Note: the PDK is modified. The flow below ran on IHP SG13G2 with a modified .lib file, in which the cells' delays, pin capacitances and power were randomly rescaled. The results are therefore not those of the original IHP SG13G2. The other PDK files (.lef, .gds, wire RC) are unchanged.

--- src/rtl/conv_pkg.sv ---
// Shared types for the convolution datapath: sequencer FSM states, the
// tracking-pipe tag, and a helper that normalises the chunk count.
package conv_pkg;

    // Sequencer phases: accept first beat, accept remaining beats,
    // wait for tree results to drain, present the group sum.
    typedef enum logic [1:0] {
        IDLE  = 2'd0,
        FEED  = 2'd1,
        DRAIN = 2'd2,
        OUT   = 2'd3
    } seq_state_t;

    // Tag travelling alongside a chunk while it is inside the adder tree.
    typedef struct packed {
        logic valid;
        logic last;
    } seq_tag_t;

    // Effective chunk count: zero means one chunk, anything above the
    // maximum is clamped to the maximum.
    function automatic int unsigned eff_chunks(input int unsigned cfg,
                                               input int unsigned max_chunks);
        if (cfg == 0) begin
            return 1;
        end
        if (cfg > max_chunks) begin
            return max_chunks;
        end
        return cfg;
    endfunction

endpackage

--- src/rtl/accum_sat.sv ---
// Next-value logic for the group accumulator: clear, hold, or add one tree
// result. Build option: define ADDER_TREE_SEQ_SAT_EN for a signed
// saturating add; otherwise the add wraps modulo 2^WIDTH.
module accum_sat #(
    parameter int WIDTH = 32
) (
    input  logic [WIDTH-1:0] acc_q,
    input  logic [WIDTH-1:0] addend,
    input  logic             en,
    input  logic             clr,
    output logic [WIDTH-1:0] acc_d
);

    logic [WIDTH-1:0] sum;

    // Raw two's-complement sum, optionally clamped on signed overflow.
    always_comb begin
        // NOTE: combinational blocks use blocking '=' so later statements see
        // the value just computed, exactly like wires evaluated in order.
        sum = acc_q + addend;
`ifdef ADDER_TREE_SEQ_SAT_EN
        // Overflow only when both operands share a sign and the result flips it.
        if ((acc_q[WIDTH-1] == addend[WIDTH-1]) && (sum[WIDTH-1] != acc_q[WIDTH-1])) begin
            sum = acc_q[WIDTH-1] ? {1'b1, {(WIDTH-1){1'b0}}}
                                 : {1'b0, {(WIDTH-1){1'b1}}};
        end
`endif
    end

    // Select between clear (start of group), add (tree result exits) and hold.
    always_comb begin
        // NOTE: assign a default before any if/case so every path drives acc_d;
        // a missing branch would otherwise infer a latch.
        acc_d = acc_q;
        if (clr) begin
            acc_d = '0;
        end else if (en) begin
            acc_d = sum;
        end
    end

endmodule

--- src/rtl/adder_tree_seq.sv ---
// Sequencer/accumulator in front of a pipelined adder_tree. Feeds one chunk
// per cycle into the tree, tracks chunks in flight with a tag pipe matching
// the tree latency, accumulates the tree results and hands one sum per group
// downstream over valid/ready. Build option: ADDER_TREE_SEQ_SAT_EN selects a
// saturating accumulator (see accum_sat).
module adder_tree_seq
    import conv_pkg::*;
#(
    parameter int WIDTH     = 32,
    parameter int INPUT_NUM = 8,
    parameter int TREE_LAT  = $clog2(INPUT_NUM),
    parameter int CHUNK_MAX = 16,
    parameter int CNT_W     = $clog2(CHUNK_MAX + 1)
) (
    input  logic                             clk,
    input  logic                             rst,
    input  logic [CNT_W-1:0]                 cfg_chunks,
    input  logic                             in_valid,
    output logic                             in_ready,
    input  logic [INPUT_NUM-1:0][WIDTH-1:0]  in_data,
    output logic [INPUT_NUM-1:0][WIDTH-1:0]  tree_data,
    input  logic [WIDTH-1:0]                 tree_res,
    output logic                             out_valid,
    input  logic                             out_ready,
    output logic [WIDTH-1:0]                 out_data,
    output logic                             busy
);

    seq_state_t       state_q, state_d;
    logic [CNT_W-1:0] n_chunks_q, n_chunks_d;
    logic [CNT_W-1:0] beat_cnt_q, beat_cnt_d;
    logic [CNT_W-1:0] cfg_eff;
    logic [WIDTH-1:0] acc_q, acc_d;
    logic             in_ready_q, in_ready_d;
    logic             out_valid_q, out_valid_d;
    seq_tag_t         pipe_q [TREE_LAT];
    seq_tag_t         pipe_d [TREE_LAT];
    seq_tag_t         tag_in;
    seq_tag_t         tag_out;
    logic             beat;
    logic             acc_clr;

    // An accepted beat; in_ready is a register so this has no loop through it.
    assign beat    = in_valid & in_ready_q;
    assign cfg_eff = CNT_W'(eff_chunks(32'(cfg_chunks), CHUNK_MAX));
    assign tag_out = pipe_q[TREE_LAT-1];

    // FSM next state, chunk counting and accumulator clear on the first beat.
    always_comb begin
        state_d    = state_q;
        n_chunks_d = n_chunks_q;
        beat_cnt_d = beat_cnt_q;
        acc_clr    = 1'b0;
        case (state_q)
            IDLE: begin
                if (beat) begin
                    n_chunks_d = cfg_eff;
                    beat_cnt_d = CNT_W'(1);
                    acc_clr    = 1'b1;
                    state_d    = (cfg_eff == CNT_W'(1)) ? DRAIN : FEED;
                end
            end
            FEED: begin
                if (beat) begin
                    beat_cnt_d = beat_cnt_q + CNT_W'(1);
                    if (beat_cnt_d == n_chunks_q) begin
                        state_d = DRAIN;
                    end
                end
            end
            DRAIN: begin
                // The last chunk's sum is folded in as its tag exits.
                if (tag_out.valid && tag_out.last) begin
                    state_d = OUT;
                end
            end
            OUT: begin
                if (out_ready) begin
                    state_d = IDLE;
                end
            end
            default: begin
                state_d = IDLE;
            end
        endcase
    end

    // Tag pipe shifts every cycle so tag position mirrors tree stage position.
    always_comb begin
        tag_in.valid = beat;
        tag_in.last  = beat && (beat_cnt_d == n_chunks_d);
        pipe_d[0]    = tag_in;
        for (int i = 1; i < TREE_LAT; i++) begin
            pipe_d[i] = pipe_q[i-1];
        end
    end

    // Handshake outputs are registered from the next state.
    always_comb begin
        in_ready_d  = (state_d == IDLE) || (state_d == FEED);
        out_valid_d = (state_d == OUT);
    end

    accum_sat #(
        .WIDTH (WIDTH)
    ) u_accum (
        .acc_q  (acc_q),
        .addend (tree_res),
        .en     (tag_out.valid),
        .clr    (acc_clr),
        .acc_d  (acc_d)
    );

    // All sequencer state; reset aborts any group and discards in-flight tags.
    always_ff @(posedge clk or negedge rst) begin
        if (!rst) begin
            state_q     <= IDLE;
            n_chunks_q  <= '0;
            beat_cnt_q  <= '0;
            acc_q       <= '0;
            in_ready_q  <= 1'b0;
            out_valid_q <= 1'b0;
            for (int i = 0; i < TREE_LAT; i++) begin
                pipe_q[i] <= '0;
            end
        end else begin
            state_q     <= state_d;
            n_chunks_q  <= n_chunks_d;
            beat_cnt_q  <= beat_cnt_d;
            acc_q       <= acc_d;
            in_ready_q  <= in_ready_d;
            out_valid_q <= out_valid_d;
            for (int i = 0; i < TREE_LAT; i++) begin
                pipe_q[i] <= pipe_d[i];
            end
        end
    end

    // Tree input is forced to zero outside accepted beats.
    always_comb begin
        tree_data = beat ? in_data : '0;
    end

    assign in_ready  = in_ready_q;
    assign out_valid = out_valid_q;
    assign out_data  = out_valid_q ? acc_q : '0;
    assign busy      = (state_q != IDLE);

endmodule

--- config.mk ---
export PLATFORM = ihp-sg13g2
export DESIGN_NAME = adder_tree_seq
export DESIGN_NICKNAME = d
export VERILOG_FILES = /design/src/rtl/conv_pkg.sv /design/src/rtl/accum_sat.sv /design/src/rtl/adder_tree_seq.sv
export SDC_FILE = /design/constraint.sdc
export NUM_CORES = 1
export LEC_CHECK = 0
export BUFFER_PORTS_ARGS = -buffer_cell sg13g2_buf_2
export CORE_AREA = 18 18 182 185
export DETAILED_ROUTE_END_ITERATION = 10
export DIE_AREA = 0 0 200 203
export LIB_FILES = /design/modified/sg13g2_stdcell_typ_1p20V_25C.lib
export PLACE_DENSITY = 0.79
export SLEW_MARGIN = 20
export SYNTH_ARGS = -nofsm -noshare
export SYNTH_HDL_FRONTEND = slang
export SYNTH_HIERARCHICAL = 1
export SYNTH_SLANG_ARGS = --single-unit
--- constraint.sdc ---
create_clock -name clk -period 6.6 [get_ports clk]
set_input_delay 1.32 -clock clk [delete_from_list [all_inputs] [get_ports clk]]
set_output_delay 1.32 -clock clk [all_outputs]
set_load 0.03 [all_outputs]
--- ihp-sg13g2_excerpts/config.mk ---
# Some lines of ihp-sg13g2/config.mk
# A value set with ?= is a default, which the design's own settings replace.
export DONT_USE_CELLS += \
sg13g2_lgcp_1 \
sg13g2_sighold \
sg13g2_slgcp_1 \
sg13g2_dfrbp_2
export IO_PLACER_V ?= Metal2
export IO_PLACER_H ?= Metal3
export MIN_ROUTING_LAYER    ?= Metal2
export MAX_ROUTING_LAYER    ?= Metal5
--- ihp-sg13g2_excerpts/tech.lef ---
# Some lines of ihp-sg13g2/lef/sg13g2_tech.lef
LAYER Metal1
  TYPE ROUTING ;
  DIRECTION HORIZONTAL ;
  PITCH 0.42 ;
  WIDTH 0.16 ;
END Metal1
LAYER Metal2
  TYPE ROUTING ;
  DIRECTION VERTICAL ;
  PITCH 0.48 ;
  WIDTH 0.20 ;
END Metal2
LAYER Metal3
  TYPE ROUTING ;
  DIRECTION HORIZONTAL ;
  PITCH 0.42 ;
  WIDTH 0.20 ;
END Metal3
LAYER Metal4
  TYPE ROUTING ;
  DIRECTION VERTICAL ;
  PITCH 0.48 ;
  WIDTH 0.20 ;
END Metal4
LAYER Metal5
  TYPE ROUTING ;
  DIRECTION HORIZONTAL ;
  PITCH 0.42 ;
  WIDTH 0.20 ;
END Metal5
# Some lines of ihp-sg13g2/lef/sg13g2_stdcell.lef
SITE CoreSite
  CLASS CORE ;
  SIZE 0.48 BY 3.78 ;
END CoreSite
--- ihp-sg13g2_excerpts/setRC.tcl ---
# Some lines of ihp-sg13g2/setRC.tcl
# Resistance in kohm and capacitance in pF, per um of wire. Final timing uses extracted values instead.
set_layer_rc -layer Metal2 -resistance 2.53519E-03 -capacitance 1.69121E-04
set_layer_rc -layer Metal3 -resistance 1.54329E-03 -capacitance 1.82832E-04
set_layer_rc -layer Metal4 -resistance 6.31424E-04 -capacitance 1.66454E-04
set_layer_rc -layer Metal5 -resistance 6.84051E-04 -capacitance 8.57431E-05
set_wire_rc -signal -resistance 2.07259E-03 -capacitance 1.73072E-04
set_wire_rc -clock -resistance 2.48603E-03 -capacitance 1.44812E-04
--- ihp-sg13g2_excerpts/modified/cells.lib ---
/* Modified .lib (not the original IHP SG13G2 values) */
/* An excerpt, not the whole library; the values are the modified ones that the flow read. It holds,
   for a selection of cell families, the type with the most total area after synthesis (run 1). Some
   cells of the worst setup path after synthesis (run 1) are included. Some of that path's arcs have
   their delay table, with only the index points near the path's slews and loads. Further tables are
   examples, with their first few index points only. Other cells, attributes and tables are omitted.
   */
/* /design/modified/sg13g2_stdcell_typ_1p20V_25C.lib (modified) */
library (sg13g2_stdcell_typ_1p20V_25C) {
  delay_model : table_lookup;
  capacitive_load_unit (1,pf);
  leakage_power_unit : "1pW";
  time_unit : "1ns";
  voltage_unit : "1V";
  input_threshold_pct_fall : 50;
  input_threshold_pct_rise : 50;
  nom_voltage : 1.2;
  output_threshold_pct_fall : 50;
  output_threshold_pct_rise : 50;
  slew_lower_threshold_pct_fall : 20;
  slew_lower_threshold_pct_rise : 20;
  slew_upper_threshold_pct_fall : 80;
  slew_upper_threshold_pct_rise : 80;
  power_lut_template (POWER_7x7ds1) {
    variable_1 : input_transition_time;
    variable_2 : total_output_net_capacitance;
  }
  lu_table_template (TIMING_DELAY_7x7ds1) {
    variable_1 : input_net_transition;
    variable_2 : total_output_net_capacitance;
  }
  power_lut_template (passive_POWER_7x1ds1) {
    variable_1 : input_transition_time;
  }
  cell (sg13g2_a21oi_1) {
    area : 9.072;
    cell_leakage_power : 98.4502;
    pin (Y) {
      direction : "output";
      function : "!((A1*A2)+B1)";
      timing () {
        related_pin : "A1";
        timing_sense : negative_unate;
        timing_type : combinational;
        cell_rise (TIMING_DELAY_7x7ds1) {
          index_1 ("0.0186, 0.0966, 0.174");
          index_2 ("0.001, 0.0234");
          values ( \
            "0.0436265, 0.166194", \
            "0.0675625, 0.196381", \
            "0.080665, 0.22176" \
          );
        }
      }
    }
    pin (A1) {
      direction : "input";
      capacitance : 0.0036167;
    }
    pin (A2) {
      direction : "input";
      capacitance : 0.00365939;
    }
    pin (B1) {
      direction : "input";
      capacitance : 0.00345395;
    }
  }
  cell (sg13g2_and2_1) {
    area : 9.072;
    cell_leakage_power : 126.601;
    pin (X) {
      direction : "output";
      function : "(A*B)";
      timing () {
        related_pin : "B";
        timing_sense : positive_unate;
        timing_type : combinational;
        cell_rise (TIMING_DELAY_7x7ds1) {
          index_1 ("0.0186, 0.0966, 0.174, 0.3294");
          index_2 ("0.001, 0.0234, 0.039, 0.0648");
          values ( \
            "0.0751163, 0.148089, 0.194295, 0.270208", \
            "0.107889, 0.181699, 0.227964, 0.303907", \
            "0.130232, 0.205311, 0.251637, 0.327719", \
            "0.16246, 0.240215, 0.286458, 0.362496" \
          );
        }
      }
      internal_power () {
        related_pin : "B";
        rise_power (POWER_7x7ds1) {
          index_1 ("0.0186, 0.0966");
          index_2 ("0.001, 0.0234");
          values ( \
            "0.00770789, 0.00810488", \
            "0.00746471, 0.00782009" \
          );
        }
      }
    }
    pin (A) {
      direction : "input";
      capacitance : 0.00284767;
    }
    pin (B) {
      direction : "input";
      capacitance : 0.00284045;
    }
  }
  cell (sg13g2_buf_1) {
    area : 7.2576;
    cell_leakage_power : 81.6346;
    pin (X) {
      direction : "output";
      function : "A";
      timing () {
        related_pin : "A";
        timing_sense : positive_unate;
        timing_type : combinational;
        cell_rise (TIMING_DELAY_7x7ds1) {
          index_1 ("0.0966, 0.174, 0.3294");
          index_2 ("0.001, 0.0234, 0.039, 0.0648");
          values ( \
            "0.0755066, 0.135797, 0.175516, 0.240868", \
            "0.0944471, 0.155409, 0.195052, 0.260514", \
            "0.120946, 0.184461, 0.224029, 0.289195" \
          );
        }
      }
    }
    pin (A) {
      direction : "input";
      capacitance : 0.00262553;
    }
  }
  cell (sg13g2_dfrbpq_1) {
    area : 48.9888;
    cell_leakage_power : 342.046;
    pin (Q) {
      direction : "output";
      function : "IQ";
      timing () {
        related_pin : "CLK";
        timing_sense : non_unate;
        timing_type : rising_edge;
        cell_rise (TIMING_DELAY_7x7ds1) {
          index_1 ("0.0186, 0.0966");
          index_2 ("0.001, 0.0234, 0.039");
          values ( \
            "0.211021, 0.299101, 0.357577", \
            "0.261742, 0.350598, 0.409231" \
          );
        }
      }
    }
    pin (CLK) {
      direction : "input";
      capacitance : 0.00351749;
      internal_power () {
        rise_power (passive_POWER_7x1ds1) {
          index_1 ("0.0186, 0.0966");
          values ( \
            "0.0119305, 0.0115133" \
          );
        }
      }
    }
    pin (D) {
      direction : "input";
      capacitance : 0.00180292;
    }
    pin (RESET_B) {
      direction : "input";
      capacitance : 0.00646006;
    }
    ff (IQ,IQN) {
      clear : "RESET_B'";
      clocked_on : "CLK";
      next_state : "D";
    }
  }
  cell (sg13g2_inv_1) {
    area : 5.4432;
    cell_leakage_power : 35.9118;
    pin (Y) {
      direction : "output";
      function : "!(A)";
    }
    pin (A) {
      direction : "input";
      capacitance : 0.00301082;
    }
  }
  cell (sg13g2_inv_2) {
    area : 7.2576;
    pin (Y) {
      direction : "output";
      function : "!(A)";
      timing () {
        related_pin : "A";
        timing_sense : negative_unate;
        timing_type : combinational;
        cell_rise (TIMING_DELAY_7x7ds1) {
          index_1 ("0.0966, 0.174");
          index_2 ("0.001, 0.0468");
          values ( \
            "0.0447725, 0.168532", \
            "0.0549642, 0.21294" \
          );
        }
      }
    }
    pin (A) {
      direction : "input";
      capacitance : 0.00595862;
    }
  }
  cell (sg13g2_mux2_1) {
    area : 18.144;
    cell_leakage_power : 123.169;
    pin (X) {
      direction : "output";
      function : "(!S*A0)+(S*A1)";
      timing () {
        related_pin : "A0";
        timing_sense : positive_unate;
        timing_type : combinational;
        cell_rise (TIMING_DELAY_7x7ds1) {
          index_1 ("0.0186, 0.0966");
          index_2 ("0.001, 0.0234");
          values ( \
            "0.106535, 0.201764", \
            "0.154424, 0.250102" \
          );
        }
      }
    }
    pin (A0) {
      direction : "input";
      capacitance : 0.00280836;
    }
    pin (A1) {
      direction : "input";
      capacitance : 0.00291346;
    }
    pin (S) {
      direction : "input";
      capacitance : 0.00510081;
    }
  }
  cell (sg13g2_nand2_1) {
    area : 7.2576;
    cell_leakage_power : 44.6851;
    pin (Y) {
      direction : "output";
      function : "!(A*B)";
      timing () {
        related_pin : "A";
        timing_sense : negative_unate;
        timing_type : combinational;
        cell_fall (TIMING_DELAY_7x7ds1) {
          index_1 ("0.0186, 0.0966");
          index_2 ("0.001, 0.0234");
          values ( \
            "0.0379881, 0.156419", \
            "0.0666933, 0.208655" \
          );
        }
      }
    }
    pin (A) {
      direction : "input";
      capacitance : 0.00271277;
    }
    pin (B) {
      direction : "input";
      capacitance : 0.00279943;
    }
  }
  cell (sg13g2_nor2_1) {
    area : 7.2576;
    cell_leakage_power : 48.0956;
    pin (Y) {
      direction : "output";
      function : "!(A+B)";
      timing () {
        related_pin : "A";
        timing_sense : negative_unate;
        timing_type : combinational;
        cell_rise (TIMING_DELAY_7x7ds1) {
          index_1 ("0.0186, 0.0966");
          index_2 ("0.001, 0.0234, 0.039");
          values ( \
            "0.0415284, 0.171188, 0.260069", \
            "0.0649545, 0.202, 0.29118" \
          );
        }
      }
    }
    pin (A) {
      direction : "input";
      capacitance : 0.00307109;
    }
    pin (B) {
      direction : "input";
      capacitance : 0.00294825;
    }
  }
  cell (sg13g2_o21ai_1) {
    area : 9.072;
    cell_leakage_power : 82.316;
    pin (Y) {
      direction : "output";
      function : "!((A1+A2)*B1)";
      timing () {
        related_pin : "A1";
        timing_sense : negative_unate;
        timing_type : combinational;
        cell_rise (TIMING_DELAY_7x7ds1) {
          index_1 ("0.0186, 0.0966, 0.174");
          index_2 ("0.001, 0.0234");
          values ( \
            "0.090236, 0.301896", \
            "0.12872, 0.345643", \
            "0.153743, 0.383083" \
          );
        }
      }
    }
    pin (A1) {
      direction : "input";
      capacitance : 0.00475389;
    }
    pin (A2) {
      direction : "input";
      capacitance : 0.00471025;
    }
    pin (B1) {
      direction : "input";
      capacitance : 0.00452558;
    }
  }
  cell (sg13g2_or2_1) {
    area : 9.072;
    cell_leakage_power : 109.15;
    pin (X) {
      direction : "output";
      function : "(A+B)";
      timing () {
        related_pin : "A";
        timing_sense : positive_unate;
        timing_type : combinational;
        cell_rise (TIMING_DELAY_7x7ds1) {
          index_1 ("0.0186, 0.0966, 0.174");
          index_2 ("0.001, 0.0234");
          values ( \
            "0.0518574, 0.112554", \
            "0.086048, 0.147226", \
            "0.108097, 0.170075" \
          );
        }
      }
    }
    pin (A) {
      direction : "input";
      capacitance : 0.00244406;
    }
    pin (B) {
      direction : "input";
      capacitance : 0.00227415;
    }
  }
  cell (sg13g2_xnor2_1) {
    area : 14.5152;
    cell_leakage_power : 194.767;
    pin (Y) {
      direction : "output";
      function : "!(A^B)";
      timing () {
        related_pin : "A";
        timing_sense : non_unate;
        timing_type : combinational;
        cell_rise (TIMING_DELAY_7x7ds1) {
          index_1 ("0.0186, 0.0966, 0.174");
          index_2 ("0.001, 0.0234, 0.039");
          values ( \
            "0.069083, 0.236747, 0.350961", \
            "0.104061, 0.2776, 0.392276", \
            "0.12579, 0.312886, 0.428553" \
          );
        }
      }
      internal_power () {
        related_pin : "B";
        rise_power (POWER_7x7ds1) {
          index_1 ("0.0186, 0.0966");
          index_2 ("0.001, 0.0234");
          values ( \
            "0.00851149, 0.00847611", \
            "0.00815069, 0.00831938" \
          );
        }
      }
    }
    pin (A) {
      direction : "input";
      capacitance : 0.00758942;
    }
    pin (B) {
      direction : "input";
      capacitance : 0.00686922;
    }
  }
}
Results with the modified .lib:
-- Word-level counts from Yosys, hierarchy flattened
Cells that the tools add are included.
- $add $sub $neg: 2
- $lt $le $gt $ge: 1
- equal/unequal tests: 8
- mux-type cells: 25
- bitwise operators: 1
- reductions and logical operators: 8
- operator list (kind ; number):
    $mux 256 ; 1
    $mux 32 ; 3
    $mux 5 ; 7
    $add 32x32->32 ; 1
    $mux 2 ; 6
    $eq 5x5->1 ; 2
    $pmux 5 s2 ; 1
    $pmux 2 s4 ; 1
    $eq 2x2->1 const B ; 3
    $mux 1 ; 6
    $add 5x1->5 const B ; 1
    $eq 5x1->1 const B ; 1
    $gt 5x5->1 const B ; 1
    $logic_not 5->1 ; 1
    $eq 2x1->1 const B ; 2
    $logic_not 2->1 ; 2
    $reduce_bool 2->1 ; 2
    $logic_and 1x1->1 ; 2
    $and 1x1->1 ; 1
    $logic_or 1x1->1 ; 1
- register bits after elaboration: 52
- bits of input ports: 297
- output and inout port bits: 291
- logic and storage cells: 57

-- Depth between registers and ports, before layout
Gate-level depths: netlist (run 1).
- depth in word-level cells: 11
- mapped depth: 13
- gate-level depth less buffers: 12

-- Cells and area by module
Netlist (run 1), hierarchy kept.
- by module, submodules not included (module ; instances ; cells each ; area an instance (um^2) ; sequential area each (um^2)):
    adder_tree_seq ; 1 ; 473 ; 6500.9 ; 2547.4
    accum_sat ; 1 ; 394 ; 3931.6 ; 0.0

-- Worst setup path before layout (run 1)
Ideal clock, no wire load.
- path kind: input to output
- start point: input port in_valid
- end point: output port tree_data[216] (netlist bit)
- arrival time: 2.061 ns
- required time: 5.280 ns
- path slack: 3.219 ns
- cell stages on the path: 5
- path buffers: 2
- path through: nand2_1 > inv_2 > buf_1 > buf_1 > and2_1
- RTL lines (item ; line ; RTL):
    start: declaration ; adder_tree_seq.sv:18 ; input logic in_valid,
    end: declaration ; adder_tree_seq.sv:21 ; output logic [INPUT_NUM-1:0][WIDTH-1:0] tree_data,

-- Cells and area after synthesis (run 1), for the excerpt's cell types
- cells by type (cell ; number ; total area (um^2)):
    and2_1 ; 303 ; 2748.8
    dfrbpq_1 ; 52 ; 2547.4
    xnor2_1 ; 38 ; 551.6
    nor2_1 ; 73 ; 529.8
    a21oi_1 ; 46 ; 417.3
    nand2_1 ; 53 ; 384.7
    o21ai_1 ; 40 ; 362.9
    buf_1 ; 44 ; 319.3
    mux2_1 ; 8 ; 145.2
    inv_1 ; 23 ; 125.2
    or2_1 ; 13 ; 117.9
    inv_2 ; 2 ; 14.5
    types not in the excerpt (27) ; 172 ; 2167.9
    all cells ; 867 ; 10432.5

-- Slew, load and delay along the worst setup path after synthesis (run 1)
Ideal clock, no wire load.
- path kind: input to output
- input arrival: 1.3200 ns
- arcs (cell ; timing arc ; edge in and out ; slew at the input (ns) ; fanout ; load (pF) ; cell delay (ns) ; output arrival (ns)):
    nand2_1 ; A to Y ; rise to fall ; 0.0000 ; 5 ; 0.0167 ; 0.1101 ; 1.4301
    inv_2 ; A to Y ; fall to rise ; 0.1569 ; 7 ; 0.0217 ; 0.1208 ; 1.5509
    buf_1 ; A to X ; rise to rise ; 0.0985 ; 10 ; 0.0283 ; 0.1487 ; 1.6996
    buf_1 ; A to X ; rise to rise ; 0.1125 ; 10 ; 0.0290 ; 0.1541 ; 1.8537
    and2_1 ; B to X ; rise to rise ; 0.1153 ; 1 ; 0.0300 ; 0.2070 ; 2.0607
- arrival time: 2.0607 ns
- required time: 5.2800 ns
- path slack: 3.2193 ns

Results with the modified .lib:
==> results of run 1 <==
-- worst paths after layout --
check	start	endpoint	slack, ns	depth (start not counted)
min	pipe_d[0]	pipe_q[0]	0.27	0
max	in_valid	tree_data[127]	2.22	13
max reg2reg	acc_q[11]	acc_q[29]	4.04	12
min in group asynchronous	rst	acc_q[28]	1.44	1
min reg2reg	pipe_d[0]	pipe_q[0]	0.27	0
max in group asynchronous	rst	beat_cnt_q[4]	4.43	4
-- sequential cells by signal (all words and copies together), names as in the netlist --
| name | count |
|---|---|
| in_ready | 1 |
| out_valid | 1 |
| pipe_q | 2 |
| state_q | 2 |
| acc_q | 32 |
| beat_cnt_q | 5 |
| pipe_d | 4 |
| n_chunks_q | 5 |
-- through the flow --
step	cell area, sq um	power [mW]
final	15890	2.272
after global routing	15890	2.385
after detailed placement	15640	2.059
after CTS	15890	2.252
after global placement	15640	2.036
after floorplan	10430	1.678
-- placed cells by master (no fill, tap or decap), types with 15 or more instances in the layout --
cell      netlist  routed
a21oi_1        46      46
buf_1          44      69
dfrbpq_1       52      52
nor2b_1        16      16
xnor2_1        38      38
inv_1          23      23
o21ai_1        40      40
nor2_1         73      73
buf_2           3     591
and2_1        303     303
xor2_1         23      23
a21o_1         19      19
nand2_1        53      53
nand3_1        15      15
-- power groups by stage --
stage	Combinational [mW]	Sequential, mW	Clock, mW
2_1_floorplan	0.921	0.758	0
3_3_place_gp	1.23	0.802	0
3_5_place_dp	1.25	0.806	0
4_1_cts	1.26	0.802	0.190
5_1_grt	1.37	0.820	0.200
6_report	1.28	0.805	0.188
-- cell families (layout without fill, tap and decap cells) --
kind of cell / Yosys count / in the layout
simple gates: 536 / 536
compound gates: 123 / 123
buf+inv: 85 / 694
xor+xnor: 61 / 61
flops: 52 / 52
mux: 10 / 10
-- layer usage --
layer / track usage / share of wire
Metal2: 0.2990 / 0.39
Metal3: 0.3406 / 0.55
Metal4: 0.007768 / 0.037
Metal5: 0.01401 / 0.023
-- worst max-delay path, stage by stage --
cell and delay [ns]:
buf_2 0.05, nand2_1 0.16, inv_2 0.07, buf_1 0.14, buf_1 0.14, buf_1 0.15, buf_1 0.14, buf_1 0.15
buf_1 0.16, buf_1 0.16, buf_1 0.16, and2_1 0.13, buf_2 0.11
-- final cells by class --
type	instances	area, sq um
Clock buffer	13	248.6
Timing Repair Buffer	656	5826
Inverter	25	139.7
Sequential cell	52	2547
Fill cell	1560	10710
Multi-Input combinational cell	730	7131
==> results.md, run 1 <==
* Synthesized Nets at 1164
* Pre-CTS WS at 2.279 ns
* Hold buffer count at CTS at 0
* Clock network power share at 0.083
* Most numerous cell in the Yosys netlist: and2_1
* CP required at 5.28 ns
* Clock Skew at 0.003569 ns
* Final setup vio count at 0
* Wire per inst at 36.82 microns
* Vias per inst at 5.569
* Port Buf Inserts at 587
* Synth unique cells at 39
* Final core occ at 0.5974
* Core area at 0.02660 sq mm
* Std-Cell Rows at 43
* Worst slew pin tran at 0.3979 ns
* Cell taking the most area after synthesis: and2_1
* IO Pins at 588
* Final hold viol count at 0
* Via count at 8220
* Iteration count of the initial detailed-routing pass at 6
* Metal4 WL at 2.004 mm
* Fin crit share at 0.6642
* Synth Instances at 867
* Reg clk slew, reported paths at 0.03 ns
* Setup CP Type: in -> out
* TNS Setup at 0 ns
* Die Y at 203 microns
* Sw frac at 0.4546
* Layout Cells excl Fill at 1476
* Largest net degree at the start of global routing at 9
* Net Sw Power at 1.033 mW
* Worst IR Drop VDD at 0.002868 V
* PD cells at 143.0 mW/mm^2
* Yosys top cell area share at 0.2635
* Routed WL at 54.35 mm
* Max Slew Vio Count at 0
* Critical Path AT at 3.06 ns
* Nets@finish at 1771
* # Post-CTS Setup Buffers at 0
* Rel. slew slack at 0.8413
* Layout cell share with drive strength beyond 1 at 0.4133
* Die ar. at 0.04060 sq mm
* Simple-Gate Fraction of Synth Area at 0.4586
* Post-Syn Area per Cell at 12.03 sq um
* Post-synth top cells: and2_1 (303), nor2_1 (73), nand2_1 (53), dfrbpq_1 (52), a21oi_1 (46)
* CTS tree: built
* Mux share of post-synthesis cell area at 0.01948
* Clk sink count at 52
* Compound-Gate Fraction of Synth Area at 0.1205
* Clock Tree Buf Depth at 2
* CTS resizes at 0
* Htree depth at 3
* Worst hold path class: reg -> reg
* Metal3 WL at 30.14 mm
* Num CTS Buffers at 9
* Clk Latency, worst-skew pair at 0.17 ns
* Status: finished, final reports clean
* Iter 0 DRT Violations at 415
* Area Overhead vs Synth at 52.33%
* Die W at 200 microns
* Yosys reg bits at 52
* Internal power at 1.238 mW
* Antenna violations before repair at 0
* DRC errors left at 0
* Max cap viols at 0
* Largest family of logic cells by synthesized area: simple AND/OR/NAND/NOR gates
* Setup crit start kind: primary input
* Initial core utilization at 0.3921
* Worst Slack Setup Final at 2.217 ns
* Vias in the first global route at 8390
* Combinational power share at 0.563
* Register area share after synthesis at 0.2442
* Synth warnings at 4
* Congestion Overflow GR at 0
* Sequential fraction of design power at 0.354
* Unrepaired setup endpoints after global routing: no
* Worst setup EP type: primary output
* Max-fanout violation count at 0
* GP Congestion at 0.7931
* Tmin final at 4.383 ns
* Placed insts at 1463
* P_leak at 657.3 nW
* Tapcell count at 0
* ANT cells at 0
* Crit Path Max Fanout at 8
* Clock Tree Root: buf_8
* Final HPWL DP at 49.35 mm
* First-pass GRT wire length at 71.88 mm
* Gr usage total at 0.1672
* Post-synthesis xor/xnor area fraction at 0.08487
* Post-Syn Area at 0.01043 sq mm
* Fmax at 228.1 MHz
* Routed Metal2 length at 20.93 mm
* Worst hold slack at 0.2695 ns
* Synth area leaders: and2_1 (26%), dfrbpq_1 (24%), xnor2_1 (5.3%)
* Routed Antenna Nets at 0
* Main flop type after synthesis: dfrbpq_1
Note: power is estimated with default switching activity, not from simulation.
==> run 2: changes to the inputs <==
CORE_AREA = not set   (was 18 18 182 185)
CORE_UTILIZATION = 37   (was not set)
DIE_AREA = not set   (was 0 0 200 203)
clock period = 3.65 ns   (was 6.6 ns; I/O delays follow)
Results with the modified .lib:
==> results.md, run 2 (synthesis gave the netlist of run 1 again) <==
* Worst hold path class: reg -> reg
* Routed WL at 53.02 mm
* Clock Tree Buf Depth at 2
* Via count at 8284
* Num CTS Buffers at 9
* Clk sink count at 52
* Top reg by flops: acc_q
* Fin crit share at 0.7599
* Vias per inst at 5.612
* Die Y at 202.9 microns
* Worst setup path start: in_valid
* Clk Latency, worst-skew pair at 0.16 ns
* Top flop regs: acc_q: 32 flops, beat_cnt_q: 5 flops, n_chunks_q: 5 flops
* Setup CP Type: in -> out
* Nets@finish at 1771
* Max cap viols at 0
* Final hold viol count at 0
* PD cells at 259.2 mW/mm^2
* Iter 0 DRT Violations at 462
* Largest stage delay on the critical path at 0.24 ns
* Reg2reg start: acc_q[12]
* Area Overhead vs Synth at 52.49%
* First-pass GRT wire length at 71.08 mm
* Core area at 0.02786 sq mm
* Hold buffer count at CTS at 0
* Vias in the first global route at 8220
* Max-fanout violation count at 0
* Largest net degree at the start of global routing at 9
* Wire per inst at 35.92 microns
* Post-Place Cell Area at 0.01566 sq mm
* Die W at 202.9 microns
* Layout filler cell count at 1676
* Initial core utilization at 0.3744
* Final HPWL DP at 47.99 mm
* Clock Skew at 0.004141 ns
* CTS resizes at 0
* Critical Path AT at 2.04 ns
* Std-Cell Rows at 44
* CP cell instances: buf_2 -> nand2_1 -> inv_2 -> buf_8 -> buf_1 -> buf_1 -> buf_1 -> and2_1 -> buf_2
* Status: finished, final reports clean
* Gr usage total at 0.1632
* Final core occ at 0.5710
* Congestion Overflow GR at 0
* Max Slew Vio Count at 0
* Antenna violations before repair at 0
* Most frequent cells in the layout: buf_2 (591), and2_1 (303), nor2_1 (73)
* Port Buf Inserts at 587
* Setup crit start kind: primary input
* Tapcell count at 0
* # Post-CTS Setup Buffers at 0
* CTS tree: built
* Clock Tree Root: buf_8
* Most frequent CP cell: buf_1
* Metal4 WL at 2.323 mm
* Routed Antenna Nets at 0
* Design area at 0.01591 sq mm
* Final setup vio count at 0
* Htree depth at 3
* TNS Setup at 0 ns
* Metal3 WL at 28.56 mm
* Worst IR Drop VDD at 0.008716 V
* CP required at 2.92 ns
* Reg clk slew, reported paths at 0.03 ns
* Max reg flops at 32
* Reg area at 0.002547 sq mm
* Worst setup endpoint: tree_data[3]
* P_leak at 723.6 nW
* Worst slew pin tran at 0.4422 ns
* Worst setup EP type: primary output
* Die ar. at 0.04118 sq mm
* Unrepaired setup endpoints after global routing: no
* Rel. slew slack at 0.8236
* Multi-input gate area at 0.007131 sq mm
* Worst Reg-to-Reg Cells at 12
* Routed Metal2 length at 21.51 mm
* IO Pins at 588
* Tmin final at 2.774 ns
* Fmax at 360.5 MHz
* ANT cells at 0
* Slowest CP cell: inv_2
* Crit Path Max Fanout at 8
* Iteration count of the initial detailed-routing pass at 5
* GP Congestion at 0.7841
* DRC errors left at 0
* Reg2reg end: acc_q[29]
* R2r setup slk at 1.13 ns
* Layout cell share with drive strength beyond 1 at 0.4140
* Commonest non-fill, non-tap cell in the layout: buf_2
run 2: changes by cell type in the layout (fill, tap and decap cells not counted):
cell   change
buf_8      +1
buf_1      -1
run 2: critical path, delay by kind of cell:
| kind | cells | cell delay, ns |
|---|---|---|
| buf+inv | 7 | 0.99 |
| simple gates | 2 | 0.32 |
run 2: layout make-up:
class | count | share of cell area
repair buffers | 656 | 0.3672
multi-input cells | 730 | 0.4482
clock buffers | 13 | 0.01562
flip-flops and latches | 52 | 0.1601
inverters | 25 | 0.008782
run 2: worst min-delay path by stage:
stage	endpoint	slack, ns	cells after the start	from
2_1_floorplan	pipe_d[0]	0.25	0	pipe_d[2]
3_3_place_gp	pipe_d[0]	0.25	0	pipe_d[2]
3_5_place_dp	pipe_d[0]	0.25	0	pipe_d[2]
4_1_cts	pipe_d[0]	0.26	0	pipe_d[2]
5_1_grt	pipe_d[0]	0.28	0	pipe_d[2]
6_report	pipe_d[0]	0.26	0	pipe_d[2]
run 2: stage by stage:
| step | total power, mW | setup WS (ns) | hold WS, ns | instances |
|---|---|---|---|---|
| 5_1_grt | 4.338 | 0.7335 | 0.2788 | 1476 |
| 6_report | 4.123 | 0.8763 | 0.2640 | 1476 |
| 3_5_place_dp | 3.746 | 0.7551 | 0.2530 | 1463 |
| 3_3_place_gp | 3.706 | 0.8148 | 0.2543 | 1463 |
| 2_1_floorplan | 3.035 | 1.016 | 0.2521 | 867 |
| 4_1_cts | 4.090 | 0.8690 | 0.2639 | 1476 |
run 2: metal layers:
metal,share of wire,vias to the layer above,GRT usage
Metal5,0.012,-,0.007006
Metal4,0.044,18,0.01169
Metal3,0.54,317,0.3129
Metal2,0.41,3906,0.3192
Metal1,-,4043,-
run 2: report_power, final:
part	switching (mW)	total (mW)	internal (mW)
Clock	0.164	0.333	0.169
Sequential	0.241	1.46	1.22
Combinational	1.47	2.33	0.859
==> run 3: changes to the inputs <==
ABC_AREA = 1   (was not set)
CORE_AREA = 18 18 186 189   (was not set)
CORE_UTILIZATION = not set   (was 37)
DIE_AREA = 0 0 204 207   (was not set)
PLACE_DENSITY = 0.74   (was 0.79)
clock period = 2.89 ns   (was 3.65 ns; I/O delays follow)
Results with the modified .lib:
==> results.md, run 3 <==
* Largest net degree at the start of global routing at 9
* Routed WL at 51.01 mm
* Net Sw Power at 2.449 mW
* Routed Antenna Nets at 0
* Combinational power share at 0.599
* Vias per inst at 5.222
* P_leak at 729.0 nW
* Port Buf Inserts at 587
* Post-Place Cell Area at 0.01570 sq mm
* Max cap viols at 0
* Synth warnings at 4
* DRC errors left at 0
* Synth Instances at 893
* Layout filler cell count at 1744
* Synth unique cells at 31
* Worst hold path class: reg -> reg
* IO Pins at 588
* Tmin final at 2.841 ns
* Yosys top cell area share at 0.2888
* Most frequent cells in the layout: buf_2 (591), nor2b_1 (315), nor2_1 (146)
* Final HPWL DP at 46.46 mm
* Routed Metal2 length at 22.43 mm
* Die Y at 207 microns
* Layout cell share with drive strength beyond 1 at 0.4540
* Num CTS Buffers at 9
* Clk Latency, worst-skew pair at 0.17 ns
* Htree depth at 3
* Core area at 0.02850 sq mm
* Fmax at 352.0 MHz
* Iteration count of the initial detailed-routing pass at 4
* Die W at 204 microns
* Iter 0 DRT Violations at 406
* PD cells at 332.2 mW/mm^2
* Clock Skew at 0.004060 ns
* Sequential fraction of design power at 0.322
* Metal3 WL at 25.88 mm
* Metal4 WL at 2.472 mm
* GP Congestion at 0.8143
* Fin crit share at 0.9830
* Setup CP Type: in -> reg
* Multi-input gate area at 0.006668 sq mm
* Reg clk slew, reported paths at 0.03 ns
* Most frequent CP cell: nor2b_2
* Design area at 0.01608 sq mm
* Nets@finish at 1850
* Wire per inst at 32.80 microns
* Commonest non-fill, non-tap cell in the layout: buf_2
* Congestion Overflow GR at 0
* Die ar. at 0.04223 sq mm
* Slowest CP cell: nor2b_2
* Initial core utilization at 0.3528
* Worst slew pin tran at 0.2529 ns
* Worst IR Drop VDD at 0.003900 V
* Clock network power share at 0.079
* Rel. slew slack at 0.8991
* Cell taking the most area after synthesis: nor2b_1
* Vias in the first global route at 8188
* Max reg flops at 32
* Post-Syn Area per Cell at 11.26 sq um
* Internal power at 2.892 mW
* Register area share after synthesis at 0.2534
* Tapcell count at 0
* First-pass GRT wire length at 68.80 mm
* Reg area at 0.002547 sq mm
* Main flop type after synthesis: dfrbpq_1
* Synth area leaders: nor2b_1 (29%), dfrbpq_1 (25%), nor2_1 (11%)
* Max-fanout violation count at 0
* Gr usage total at 0.1547
* Synthesized Nets at 1190
* Post-synth top cells: nor2b_1 (320), nor2_1 (150), inv_1 (81), dfrbpq_1 (52), a21oi_1 (49)
* CTS tree: built
* Hold buffer count at CTS at 0
* Most numerous cell in the Yosys netlist: nor2b_1
* Post-Syn Area at 0.01005 sq mm
* Crit Path Max Fanout at 2
* Final setup vio count at 0
* Std-Cell Rows at 45
* ANT cells at 0
* Status: finished, final reports clean
* Setup crit start kind: primary input
* Largest stage delay on the critical path at 0.13 ns
* Sw frac at 0.4584
* Antenna violations before repair at 0
* Clock Tree Root: buf_8
* Final core occ at 0.5643
* Final hold viol count at 0
* CP required at 2.89 ns
* Clk sink count at 52
* Unrepaired setup endpoints after global routing: yes
* Clock Tree Buf Depth at 2
* Top flop regs: acc_q: 32 flops, beat_cnt_q: 5 flops, n_chunks_q: 5 flops
* Critical Path AT at 2.84 ns
* Top reg by flops: acc_q
* Yosys reg bits at 52
* Max Slew Vio Count at 0
* Worst setup EP type: flop
* Area Overhead vs Synth at 59.93%
* Via count at 8120
run 3: layout make-up:
| cell class | instances | area share |
|---|---|---|
| sequential | 52 | 0.1584 |
| timing repair buffer | 690 | 0.3791 |
| multi-input combinational | 709 | 0.4147 |
| inverter | 91 | 0.03227 |
| clock buffer | 13 | 0.01546 |
run 3: cells by family (layout without fill, tap and decap cells):
group                  Yosys count  after routing  share of synthesized area
AO/OA/AOI/OAI                   72             72                    0.07327
AND/OR/NAND/NOR                615            615                     0.5544
flip-flops                      52             52                     0.2534
XOR/XNOR                        22             22                    0.03176
buffers and inverters          132            794                    0.08717
run 3: layer usage:
layer,global-route usage,part of all wire,vias to the layer above
Metal1,-,-,4090
Metal2,0.3305,0.44,3785
Metal5,0.002391,0.0044,-
Metal4,0.01432,0.048,14
Metal3,0.2781,0.51,231
run 3: metrics by stage:
stage | setup slack, ns | hold slack [ns] | total power [mW] | cells | TNS (ns)
after floorplan | 0.1035 | 0.2521 | 3.829 | 893 | 0
after global placement | -0.1004 | 0.2525 | 4.778 | 1532 | -0.1918
after detailed placement | -0.1363 | 0.2530 | 4.825 | 1532 | -0.4511
after CTS | 0.05040 | 0.2641 | 5.261 | 1545 | 0
after global routing | -0.1051 | 0.2679 | 5.676 | 1555 | -0.3727
final | 0.04905 | 0.2637 | 5.342 | 1555 | 0
run 3: power by group through the flow:
| stage | combinational (mW) | sequential (mW) | clock (mW) |
|---|---|---|---|
| after floorplan | 2.16 | 1.67 | 0 |
| after global placement | 3.06 | 1.72 | 0 |
| after detailed placement | 3.10 | 1.73 | 0 |
| after CTS | 3.12 | 1.72 | 0.429 |
| after global routing | 3.47 | 1.75 | 0.458 |
| final | 3.20 | 1.72 | 0.422 |
run 3: final timing paths:
| path | from | to | slack, ns | depth (start not counted) |
|---|---|---|---|---|
| hold reg to reg | pipe_d[2] | pipe_d[0] | 0.26 | 0 |
| setup reg to reg | acc_q[2] | acc_q[31] | 0.22 | 36 |
| max in group asynchronous | rst | beat_cnt_q[1] | 1.68 | 3 |
| setup / recovery | tree_res[2] | acc_q[31] | 0.05 | 37 |
| min in group asynchronous | rst | acc_q[22] | 0.64 | 1 |
| hold / removal | pipe_d[2] | pipe_d[0] | 0.26 | 0 |
run 3: repair_timing:
item | in CTS | in global routing
endpoints found under the setup margin | 0 | 7
resized for setup | 0 | 13
setup buffers | 0 | 10
run 3: critical path: cells and delay by family:
kind	cells	cell delay, ns
AND/OR/NAND/NOR	36	2.23
buffers and inverters	1	0.05
